### src/rtl/ehl_ahb2apb_bridge.sv
// AHB-Lite to APB4 bridge: one outstanding transfer, fully registered outputs,
// optional APB access timeout that converts a stalled completer into an AHB ERROR.
module ehl_ahb2apb_bridge #(
    parameter int unsigned TIMEOUT = 0
) (
    input  logic        hclk,
    input  logic        hresetn,
    input  logic        hsel,
    input  logic        hready_in,
    input  logic [1:0]  htrans,
    input  logic [31:0] haddr,
    input  logic        hwrite,
    input  logic [2:0]  hsize,
    input  logic [3:0]  hprot,
    input  logic [31:0] hwdata,
    output logic        hready,
    output logic [1:0]  hresp,
    output logic [31:0] hrdata,
    output logic [31:0] paddr,
    output logic        pwrite,
    output logic [31:0] pwdata,
    output logic [3:0]  pstrb,
    output logic [2:0]  pprot,
    output logic        psel,
    output logic        penable,
    input  logic [31:0] prdata,
    input  logic        pready,
    input  logic        pslverr
);

    typedef enum logic [2:0] {
        IDLE,
        LATCH,
        SETUP,
        ACCESS,
        RESP,
        ERR1,
        ERR2
    } state_t;

    localparam logic [1:0]  RESP_OKAY  = 2'b00;
    localparam logic [1:0]  RESP_ERROR = 2'b01;
    localparam int unsigned TW = (TIMEOUT > 1) ? $clog2(TIMEOUT) : 1;

    state_t          state;
    logic [TW-1:0]   tcnt;
    logic            addr_valid;
    logic            unused_hprot;

    assign addr_valid   = hsel & hready_in & htrans[1];
    assign unused_hprot = ^hprot[3:2];

    function automatic logic [3:0] strb_for(input logic       wr,
                                            input logic [2:0] size,
                                            input logic [1:0] a);
        if (!wr) return 4'b0000;
        case (size)
            3'd0:    return 4'b0001 << a;
            3'd1:    return 4'b0011 << {a[1], 1'b0};
            3'd2:    return 4'b1111;
            default: return 4'b0000;
        endcase
    endfunction

    // Outputs are assigned alongside each transition so they reflect the state being entered.
    always_ff @(posedge hclk) begin
        if (!hresetn) begin
            state   <= IDLE;
            hready  <= 1'b1;
            hresp   <= RESP_OKAY;
            hrdata  <= '0;
            paddr   <= '0;
            pwrite  <= 1'b0;
            pwdata  <= '0;
            pstrb   <= '0;
            pprot   <= '0;
            psel    <= 1'b0;
            penable <= 1'b0;
            tcnt    <= '0;
        end else begin
            case (state)
                IDLE, RESP, ERR2: begin
                    psel    <= 1'b0;
                    penable <= 1'b0;
                    if (addr_valid) begin
                        paddr  <= haddr;
                        pwrite <= hwrite;
                        pstrb  <= strb_for(hwrite, hsize, haddr[1:0]);
                        pprot  <= {~hprot[0], 1'b1, hprot[1]};
                        hready <= 1'b0;
                        if (hsize > 3'd2) begin
                            state <= ERR1;
                            hresp <= RESP_ERROR;
                        end else begin
                            state <= LATCH;
                            hresp <= RESP_OKAY;
                        end
                    end else begin
                        state  <= IDLE;
                        hready <= 1'b1;
                        hresp  <= RESP_OKAY;
                    end
                end

                LATCH: begin
                    pwdata <= hwdata;
                    psel   <= 1'b1;
                    state  <= SETUP;
                end

                SETUP: begin
                    penable <= 1'b1;
                    tcnt    <= '0;
                    state   <= ACCESS;
                end

                ACCESS: begin
                    if (pready) begin
                        psel    <= 1'b0;
                        penable <= 1'b0;
                        if (pslverr) begin
                            state <= ERR1;
                            hresp <= RESP_ERROR;
                        end else begin
                            state  <= RESP;
                            hready <= 1'b1;
                            if (!pwrite) hrdata <= prdata;
                        end
                    end else if (TIMEOUT != 0 && 32'(tcnt) == TIMEOUT - 1) begin
                        psel    <= 1'b0;
                        penable <= 1'b0;
                        state   <= ERR1;
                        hresp   <= RESP_ERROR;
                    end else begin
                        tcnt <= tcnt + TW'(1);
                    end
                end

                ERR1: begin
                    state  <= ERR2;
                    hready <= 1'b1;
                    hresp  <= RESP_ERROR;
                end

                default: begin
                    state   <= IDLE;
                    hready  <= 1'b1;
                    hresp   <= RESP_OKAY;
                    psel    <= 1'b0;
                    penable <= 1'b0;
                end
            endcase
        end
    end

endmodule

### config.mk
export PLATFORM = ihp-sg13g2
export DESIGN_NAME = ehl_ahb2apb_bridge
export DESIGN_NICKNAME = d
export VERILOG_FILES = /design/src/rtl/ehl_ahb2apb_bridge.sv
export SDC_FILE = /design/constraint.sdc
export NUM_CORES = 1
export LEC_CHECK = 0
export BUFFER_PORTS_ARGS = -buffer_cell sg13g2_buf_2
export CORE_UTILIZATION = 30
export DETAILED_ROUTE_END_ITERATION = 12
export GPL_TIMING_DRIVEN = 0
export HOLD_SLACK_MARGIN = 0.06
export PLACE_DENSITY = 0.55
export SKIP_CTS_REPAIR_TIMING = 1
export SLEW_MARGIN = 20
export SYNTH_ARGS = -nofsm -noshare
export SYNTH_HDL_FRONTEND = slang
export SYNTH_SLANG_ARGS = --single-unit
### constraint.sdc
create_clock -name hclk -period 2 [get_ports hclk]
set_clock_uncertainty 0.15 [all_clocks]
set_input_delay 0.2 -clock hclk [delete_from_list [all_inputs] [get_ports hclk]]
set_output_delay 0.2 -clock hclk [all_outputs]
set_load 0.05 [all_outputs]
==> results of run 1 <==
==> how the worst max path moves through the flow <==
stage | startpoint | end | slack [ns] | cells past startpoint
floorplan | state[2] | pstrb[0] | 0.89 | 6
finish | pready | hrdata[24] | 0.20 | 10
global placement | state[0] | pwdata[29] | 0.69 | 6
CTS | state[2] | hrdata[23] | 0.21 | 8
global route | pready | hrdata[20] | 0.06 | 10
detailed placement | state[0] | hrdata[23] | 0.21 | 8
==> kinds of logic after synthesis <==
group,Yosys count,synth area share [%]
AO/OA/AOI/OAI,116,11.9
buffers and inverters,42,5.45
flip-flops,111,61.0
other,2,0.163
AND/OR/NAND/NOR,234,21.5
==> through the flow <==
step	total power, mW	setup slack (ns)	instance area, µm²
after global routing	5.60	0.0565	14400
after detailed placement	3.50	0.210	11900
after CTS	5.35	0.207	12700
after floorplan	3.33	0.894	9710
final	5.44	0.202	14400
after global placement	3.49	0.694	11700
==> metal layers <==
metal,global-route usage [%],up-vias
Metal1,-,2590
Metal2,16.1,2154
Metal3,12.1,46
Metal4,0.0725,0
Metal5,0,-
==> synthesized netlist by cell type (all sizes together) <==
library cell and n:
tiehi 1, nor2 6, nand2 136, nand3b 1, nor2b 3, and2 2, a221oi 1, buf 37
dfrbpq 111, a21oi 104, nand4 3, nor4 1, nand3 8, and4 1, or3 1, nor3 2
or2 2, tielo 1, o21ai 11, inv 5, nand2b 68
==> flip-flops by register name (all words and copies together), names as in the netlist, 3 cells and up <==
signal	flops
paddr	32
state	3
hrdata	32
pprot	3
pwdata	32
pstrb	4
==> final cells by class <==
type	instances	share of cell area [%]
inverters	5	0.189
clock buffers	17	5.21
repair buffers	354	27.2
multi-input cells	350	20.7
plain buffers	37	3.19
flip-flops and latches	111	37.8
clock inverters	1	0.0379
tie cells	112	5.66
==> power groups by stage <==
stage | clock network [mW] | registers [mW] | logic, mW
4_1_cts | 1.88 | 3.09 | 0.382
2_1_floorplan | 0 | 3.20 | 0.131
3_5_place_dp | 0 | 3.12 | 0.381
3_3_place_gp | 0 | 3.12 | 0.366
5_1_grt | 1.96 | 3.09 | 0.547
6_report | 1.84 | 3.09 | 0.508
==> worst max-delay path, delay by kind of cell <==
| kind | cells | cell delay, ns |
|---|---|---|
| compound gates | 1 | 0.07 |
| buf+inv | 6 | 1.21 |
| simple gates | 3 | 0.34 |
==> qor.csv, run 1 <==
stage;metric;value;unit
status;run_status;finished with violations;
status;violations;fanout limit;
floorplanning;dieArea;43000;µm²
job;cap_violations;0;
hold_path;min_to;hready;
final_layout;fin_nets;1100;
pwr;pwr-share-clk;33.8;%
sta;tns;0;ns
logic_synthesis;ys_top_cells_by_area;dfrbpq_1, nand2_1, a21oi_1, nand2b_1, buf_8;
floorplanning;start_util;30.5;%
place;routabilityCongestion;0.560;
critical_path;worstSetupStartpointType;primary input;
place;dp_cells;865;
clocking;root_buffer;buf_8;
sta;setup-violations-final;0;
sta;worst_slew_pin_slew;0.336;ns
logic_synthesis;synth_cell_types;27;
clocking;cts.clk_slew.worst_paths;0.03;ns
detailed_routing;vias_per_cell;4.85;
critical_path;crit_path_end_kind;flip-flop;
logic_synthesis;synth_top_area_cell;dfrbpq_1;
floorplanning;pin_count;221;
detailed_routing;wirelength_metal2;12400;µm
global_routing;antenna_found_initial;0;
final_layout;syn_to_final_growth;61.2;%
logic_synthesis;syn_avg_cell_area;17.7;µm²
global_routing;overflow;0;
critical_path;criticalPathCategory;primary input to flip-flop;
sta;timing.hold.ws;0.0580;ns
final_layout;drive_above_1_share;26.2;%
global_routing;grt_usage;6.99;%
pwr;seqPwrFrac;56.8;%
final_layout;nFillCells;1695;
sta;drv_fanout;1;
clocking;numCtsBuffers;17;
detailed_routing;route.metal4.wl;340;µm
pwr;p_sw_share;16.8;%
logic_synthesis;synth-warning-count;1;
floorplanning;tap_cells;0;
sta;maxSlewViolCount;0;
global_routing;grt_pass1_wl;33000;µm
sta;hold_viol_final;0;
logic_synthesis;netlist_instances;505;
logic_synthesis;netlist_area;8910;µm²
critical_path;reg2reg_slack;0.22;ns
clocking;clkLatencyLatePin;0.30;ns
hold_path;hold_class;primary input to flip-flop;
critical_path;worstPathRequired;2.02;ns
final_layout;fin_util;49.2;%
critical_path;rr_endpoint;pstrb[0];
global_routing;grt_max_degree;17;
hold_path;hp-start;pslverr;
critical_path;ff2ff_path_depth;8;
detailed_routing;via_count;4790;
place;dp_hpwl;18600;µm
pwr;cellInternalPower;4.52;mW
floorplanning;die_y;207;µm
sta;max_freq;556;MHz
floorplanning;core;29200;µm²
pwr;combPwrFrac;9.3;%
clocking;cts.path.max_buffers;2;
sta;finalCritPeriodShare;89.9;%
logic_synthesis;yosys.area.top_type_share;61.0;%
floorplanning;row_count;45;
detailed_routing;maxUsedRoutingLayer;Metal4;
detailed_routing;ant_nets;0;
final_layout;multi_input_area;2980;µm²
sta;finalCriticalPeriod;1.80;ns
pwr;powerDensity;378;nW/µm²
detailed_routing;firstDrtPassIters;5;
pwr;power_leakage;1030;nW
final_layout;layout_commonest_cell;buf_2;
clocking;cts_sinks;111;
critical_path;cpMaxStageDelayCell;dlygate4sd3_1;
critical_path;crit_fanout;8;
final_layout;fin_cells;987;
clocking;cts_max_level;4;
detailed_routing;wl_metal3;11200;µm
detailed_routing;drt_iter0_markers;150;
floorplanning;fp.dieW;207;µm
critical_path;path_cells;dlygate4sd3_1 -> buf_2 -> nand2_1 -> nor4_2 -> buf_8 -> buf_1 -> buf_8 -> buf_1 -> nand2_1 -> a21oi_1;
final_layout;final_cell_mix;buf_2, nand2_1, dfrbpq_1, tiehi;
detailed_routing;drc;0;
critical_path;reg2reg_from;state[2];
final_layout;final-seq-area;5440;µm²
pwr;ir_worst_vdd;0.00433;V
global_routing;grt_pass1_vias;4655;
critical_path;arrival;1.82;ns
sta;slew_headroom;86.6;%
pwr;switchingPower;914;µW
clocking;tritoncts;built;
sta;rsz0062_at_grt;false;
place;io_buffer_count;216;
critical_path;slowest_delay;0.36;ns
logic_synthesis;ys_seq_elements;111;
hold_path;hold_depth;4;
detailed_routing;routed_wirelength;24000;µm
final_layout;diodes;0;
logic_synthesis;ys_seq_area_share;61.0;%
detailed_routing;wl_per_cell;24.3;µm
No activity file was read; power rests on OpenSTA's default activity.
==> inputs of run 2 (changes only) <==
--- a/config.mk
+++ b/config.mk
@@ -5,6 +5,7 @@
 export SDC_FILE = /design/constraint.sdc
 export NUM_CORES = 1
 export LEC_CHECK = 0
+export ABC_AREA = 1
 export BUFFER_PORTS_ARGS = -buffer_cell sg13g2_buf_2
 export CORE_UTILIZATION = 30
 export DETAILED_ROUTE_END_ITERATION = 12
==> run 2 against run 1 <==
The flow still finishes with violations (fanout limit). Cell count is 0.61% higher. Sequential power is 2% higher. Critical path depth stayed put. Cell area is 1.4% lower. Sequential share of layout area is 0.52 points higher. Largest cell class unchanged. Highest routed layer unchanged.
==> qor.csv, run 2 <==
stage;metric;value;unit;change
clocking;cts.path.max_buffers;2;;unchanged
final_layout;nFillCells;1639;;-3.3%
detailed_routing;drc;0;;unchanged
detailed_routing;via_count;4703;;-1.8%
detailed_routing;firstDrtPassIters;4;;-1
pwr;power_leakage;990;nW;-4.2%
sta;hold_viol_final;0;;unchanged
global_routing;grt_pass1_wl;33000;µm;unchanged
status;violations;fanout limit;;
clocking;cts_sinks;111;;unchanged
job;cap_violations;0;;unchanged
floorplanning;tap_cells;0;;unchanged
logic_synthesis;netlist_instances;515;;+2.0%
final_layout;fin_nets;1106;;+0.55%
final_layout;multi_input_area;2280;µm²;-23%
detailed_routing;vias_per_cell;4.74;;-2.4%
clocking;cts_max_level;4;;unchanged
critical_path;crit_fanout;8;;unchanged
sta;slew_headroom;89.3;%;+2.6 points
clocking;tritoncts;built;;
pwr;powerDensity;397;nW/µm²;+4.9%
logic_synthesis;yosysMostFrequentCell;dfrbpq_1;;
place;io_buffer_count;215;;-0.46%
logic_synthesis;synth-warning-count;1;;unchanged
hold_path;hold_class;primary input to flip-flop;;
logic_synthesis;synth_top_area_cell;dfrbpq_1;;
clocking;clkLatencyLatePin;0.29;ns;about the same
global_routing;grt_usage;7.12;%;+0.13 points
detailed_routing;routed_wirelength;24600;µm;+2.6%
global_routing;grt_max_degree;17;;unchanged
final_layout;top_regs;hrdata: 32 flops, paddr: 32 flops, pwdata: 32 flops;;
final_layout;final_cell_mix;buf_2, dfrbpq_1, tiehi;;
critical_path;criticalPathCategory;flip-flop to flip-flop;;
final_layout;final-seq-area;5440;µm²;unchanged
sta;max_freq;573;MHz;+3.0%
floorplanning;pin_count;221;;unchanged
global_routing;grt_pass1_vias;4698;;+0.92%
pwr;ir_worst_vdd;0.00268;V;-38%
place;dp_cells;874;;+1.0%
sta;timing.hold.ws;0.0538;ns;-0.00416 ns
sta;maxSlewViolCount;0;;unchanged
logic_synthesis;ys_top_cells_by_area;dfrbpq_1, a21oi_1, o21ai_1, inv_1, buf_8;;
clocking;numCtsBuffers;17;;unchanged
logic_synthesis;yosys.area.top_type_share;62.0;%;+0.96 points
place;routabilityCongestion;0.598;;+6.9%
sta;worst_slew_pin_slew;0.270;ns;-0.0661 ns
critical_path;worstPathRequired;2.02;ns;about the same
logic_synthesis;netlist_area;8780;µm²;-1.5%
critical_path;crit_path_end_kind;flip-flop;;
logic_synthesis;ys_seq_area_share;62.0;%;+0.96 points
detailed_routing;drt_iter0_markers;146;;-2.7%
pwr;finalPower;5.63;mW;+3.4%
floorplanning;start_util;31.0;%;+0.47 points
global_routing;overflow;0;;unchanged
logic_synthesis;ys_seq_elements;111;;unchanged
detailed_routing;ant_nets;0;;unchanged
clocking;root_buffer;buf_8;;
global_routing;antenna_found_initial;0;;unchanged
logic_synthesis;synth_cell_types;19;;-30%
logic_synthesis;syn_avg_cell_area;17.0;µm²;-3.5%
sta;tns;0;ns;unchanged
clocking;cts.clk_slew.worst_paths;0.03;ns;about the same
sta;setup-violations-final;0;;unchanged
floorplanning;row_count;44;;-2.2%
floorplanning;core;28300;µm²;-3.0%
floorplanning;die_y;206;µm;-0.64%
sta;finalCritPeriodShare;87.3;%;-2.6 points
floorplanning;fp.dieW;206;µm;-0.64%
final_layout;diodes;0;;unchanged
critical_path;arrival;1.76;ns;-0.06 ns
sta;finalCriticalPeriod;1.75;ns;-0.0522 ns
final_layout;fin_cells;993;;+0.61%
detailed_routing;wl_per_cell;24.8;µm;+1.9%
final_layout;syn_to_final_growth;61.5;%;
status;run_status;finished with violations;;
sta;rsz0062_at_grt;false;;
critical_path;worstSetupStartpointType;flip-flop;;
final_layout;layout_commonest_cell;buf_2;;
logic_synthesis;synth_ff_type;dfrbpq_1;;
final_layout;drive_above_1_share;26.4;%;+0.14 points
logic_synthesis;synth_commonest_cells;dfrbpq_1, a21oi_1, inv_1;;
place;dp_hpwl;19000;µm;+1.9%
floorplanning;dieArea;42500;µm²;-1.3%
sta;drv_fanout;1;;unchanged
[run 2: changes by cell type after synthesis, moves of 3 or more]
cell	previous run	this run
nand2_1	136	15
inv_1	5	108
o21ai_1	11	101
nand2b_1	66	3
buf_4	0	6
a21oi_1	104	109
buf_1	16	11
nor2_1	6	10
inv_2	0	3
nand4_1	3	0
nor2_2	0	3
[run 2: final timing paths]
path / start / end / slack [ns] / cells after the start
setup / recovery: state[2] / paddr[7] / 0.25 / 10
hold / removal: hresetn / paddr[10] / 0.05 / 4
setup reg to reg: state[2] / paddr[7] / 0.25 / 10
hold reg to reg: paddr[4] / paddr[4] / 0.14 / 2
[run 2: layer usage]
metal | GRT usage (%) | routed length [µm] | up-vias
Metal5 | 0 | 0 | -
Metal2 | 16.1 | 12900 | 2077
Metal4 | 0 | 273 | 0
Metal1 | - | - | 2588
Metal3 | 12.6 | 11400 | 38
[run 2: layout make-up]
| type | instances | area share, % |
|---|---|---|
| sequential | 111 | 38.4 |
| timing repair buffer | 350 | 27.1 |
| multi-input combinational | 256 | 16.1 |
| tie | 112 | 5.73 |
| clock buffer | 17 | 5.29 |
| inverter | 111 | 4.30 |
| buffer | 35 | 3.05 |
| clock inverter | 1 | 0.0384 |
[run 2: kinds of logic after synthesis]
| group | after synthesis | share of synthesized area [%] |
|---|---|---|
| flip-flops | 111 | 62.0 |
| AND/OR/NAND/NOR | 46 | 4.30 |
| AO/OA/AOI/OAI | 210 | 21.7 |
| buffers and inverters | 146 | 11.9 |
| other | 2 | 0.165 |
[run 2: per-stage QoR]
step / setup WS (ns) / utilization (%) / instance area, µm²
6_report: 0.254 / 50.0 / 14200
4_1_cts: 0.175 / 44.2 / 12500
3_3_place_gp: 0.805 / 40.7 / 11500
5_1_grt: 0.0517 / 50.0 / 14200
2_1_floorplan: 0.967 / - / 9570
3_5_place_dp: 0.170 / 41.5 / 11800
[run 2: where the power goes]
part           total [mW]  switching (mW)  internal, mW
Sequential           3.16          0.0315          3.13
Combinational       0.643           0.365         0.277
Clock                1.83           0.627          1.20
[run 2: critical path, stage by stage, from the launching register on]
cell	delay, ns
dfrbpq_1	0.20
inv_2	0.04
nand2_1	0.08
nand2_1	0.06
buf_4	0.10
buf_1	0.20
buf_8	0.14
buf_1	0.19
buf_4	0.17
buf_1	0.18
a21oi_1	0.11
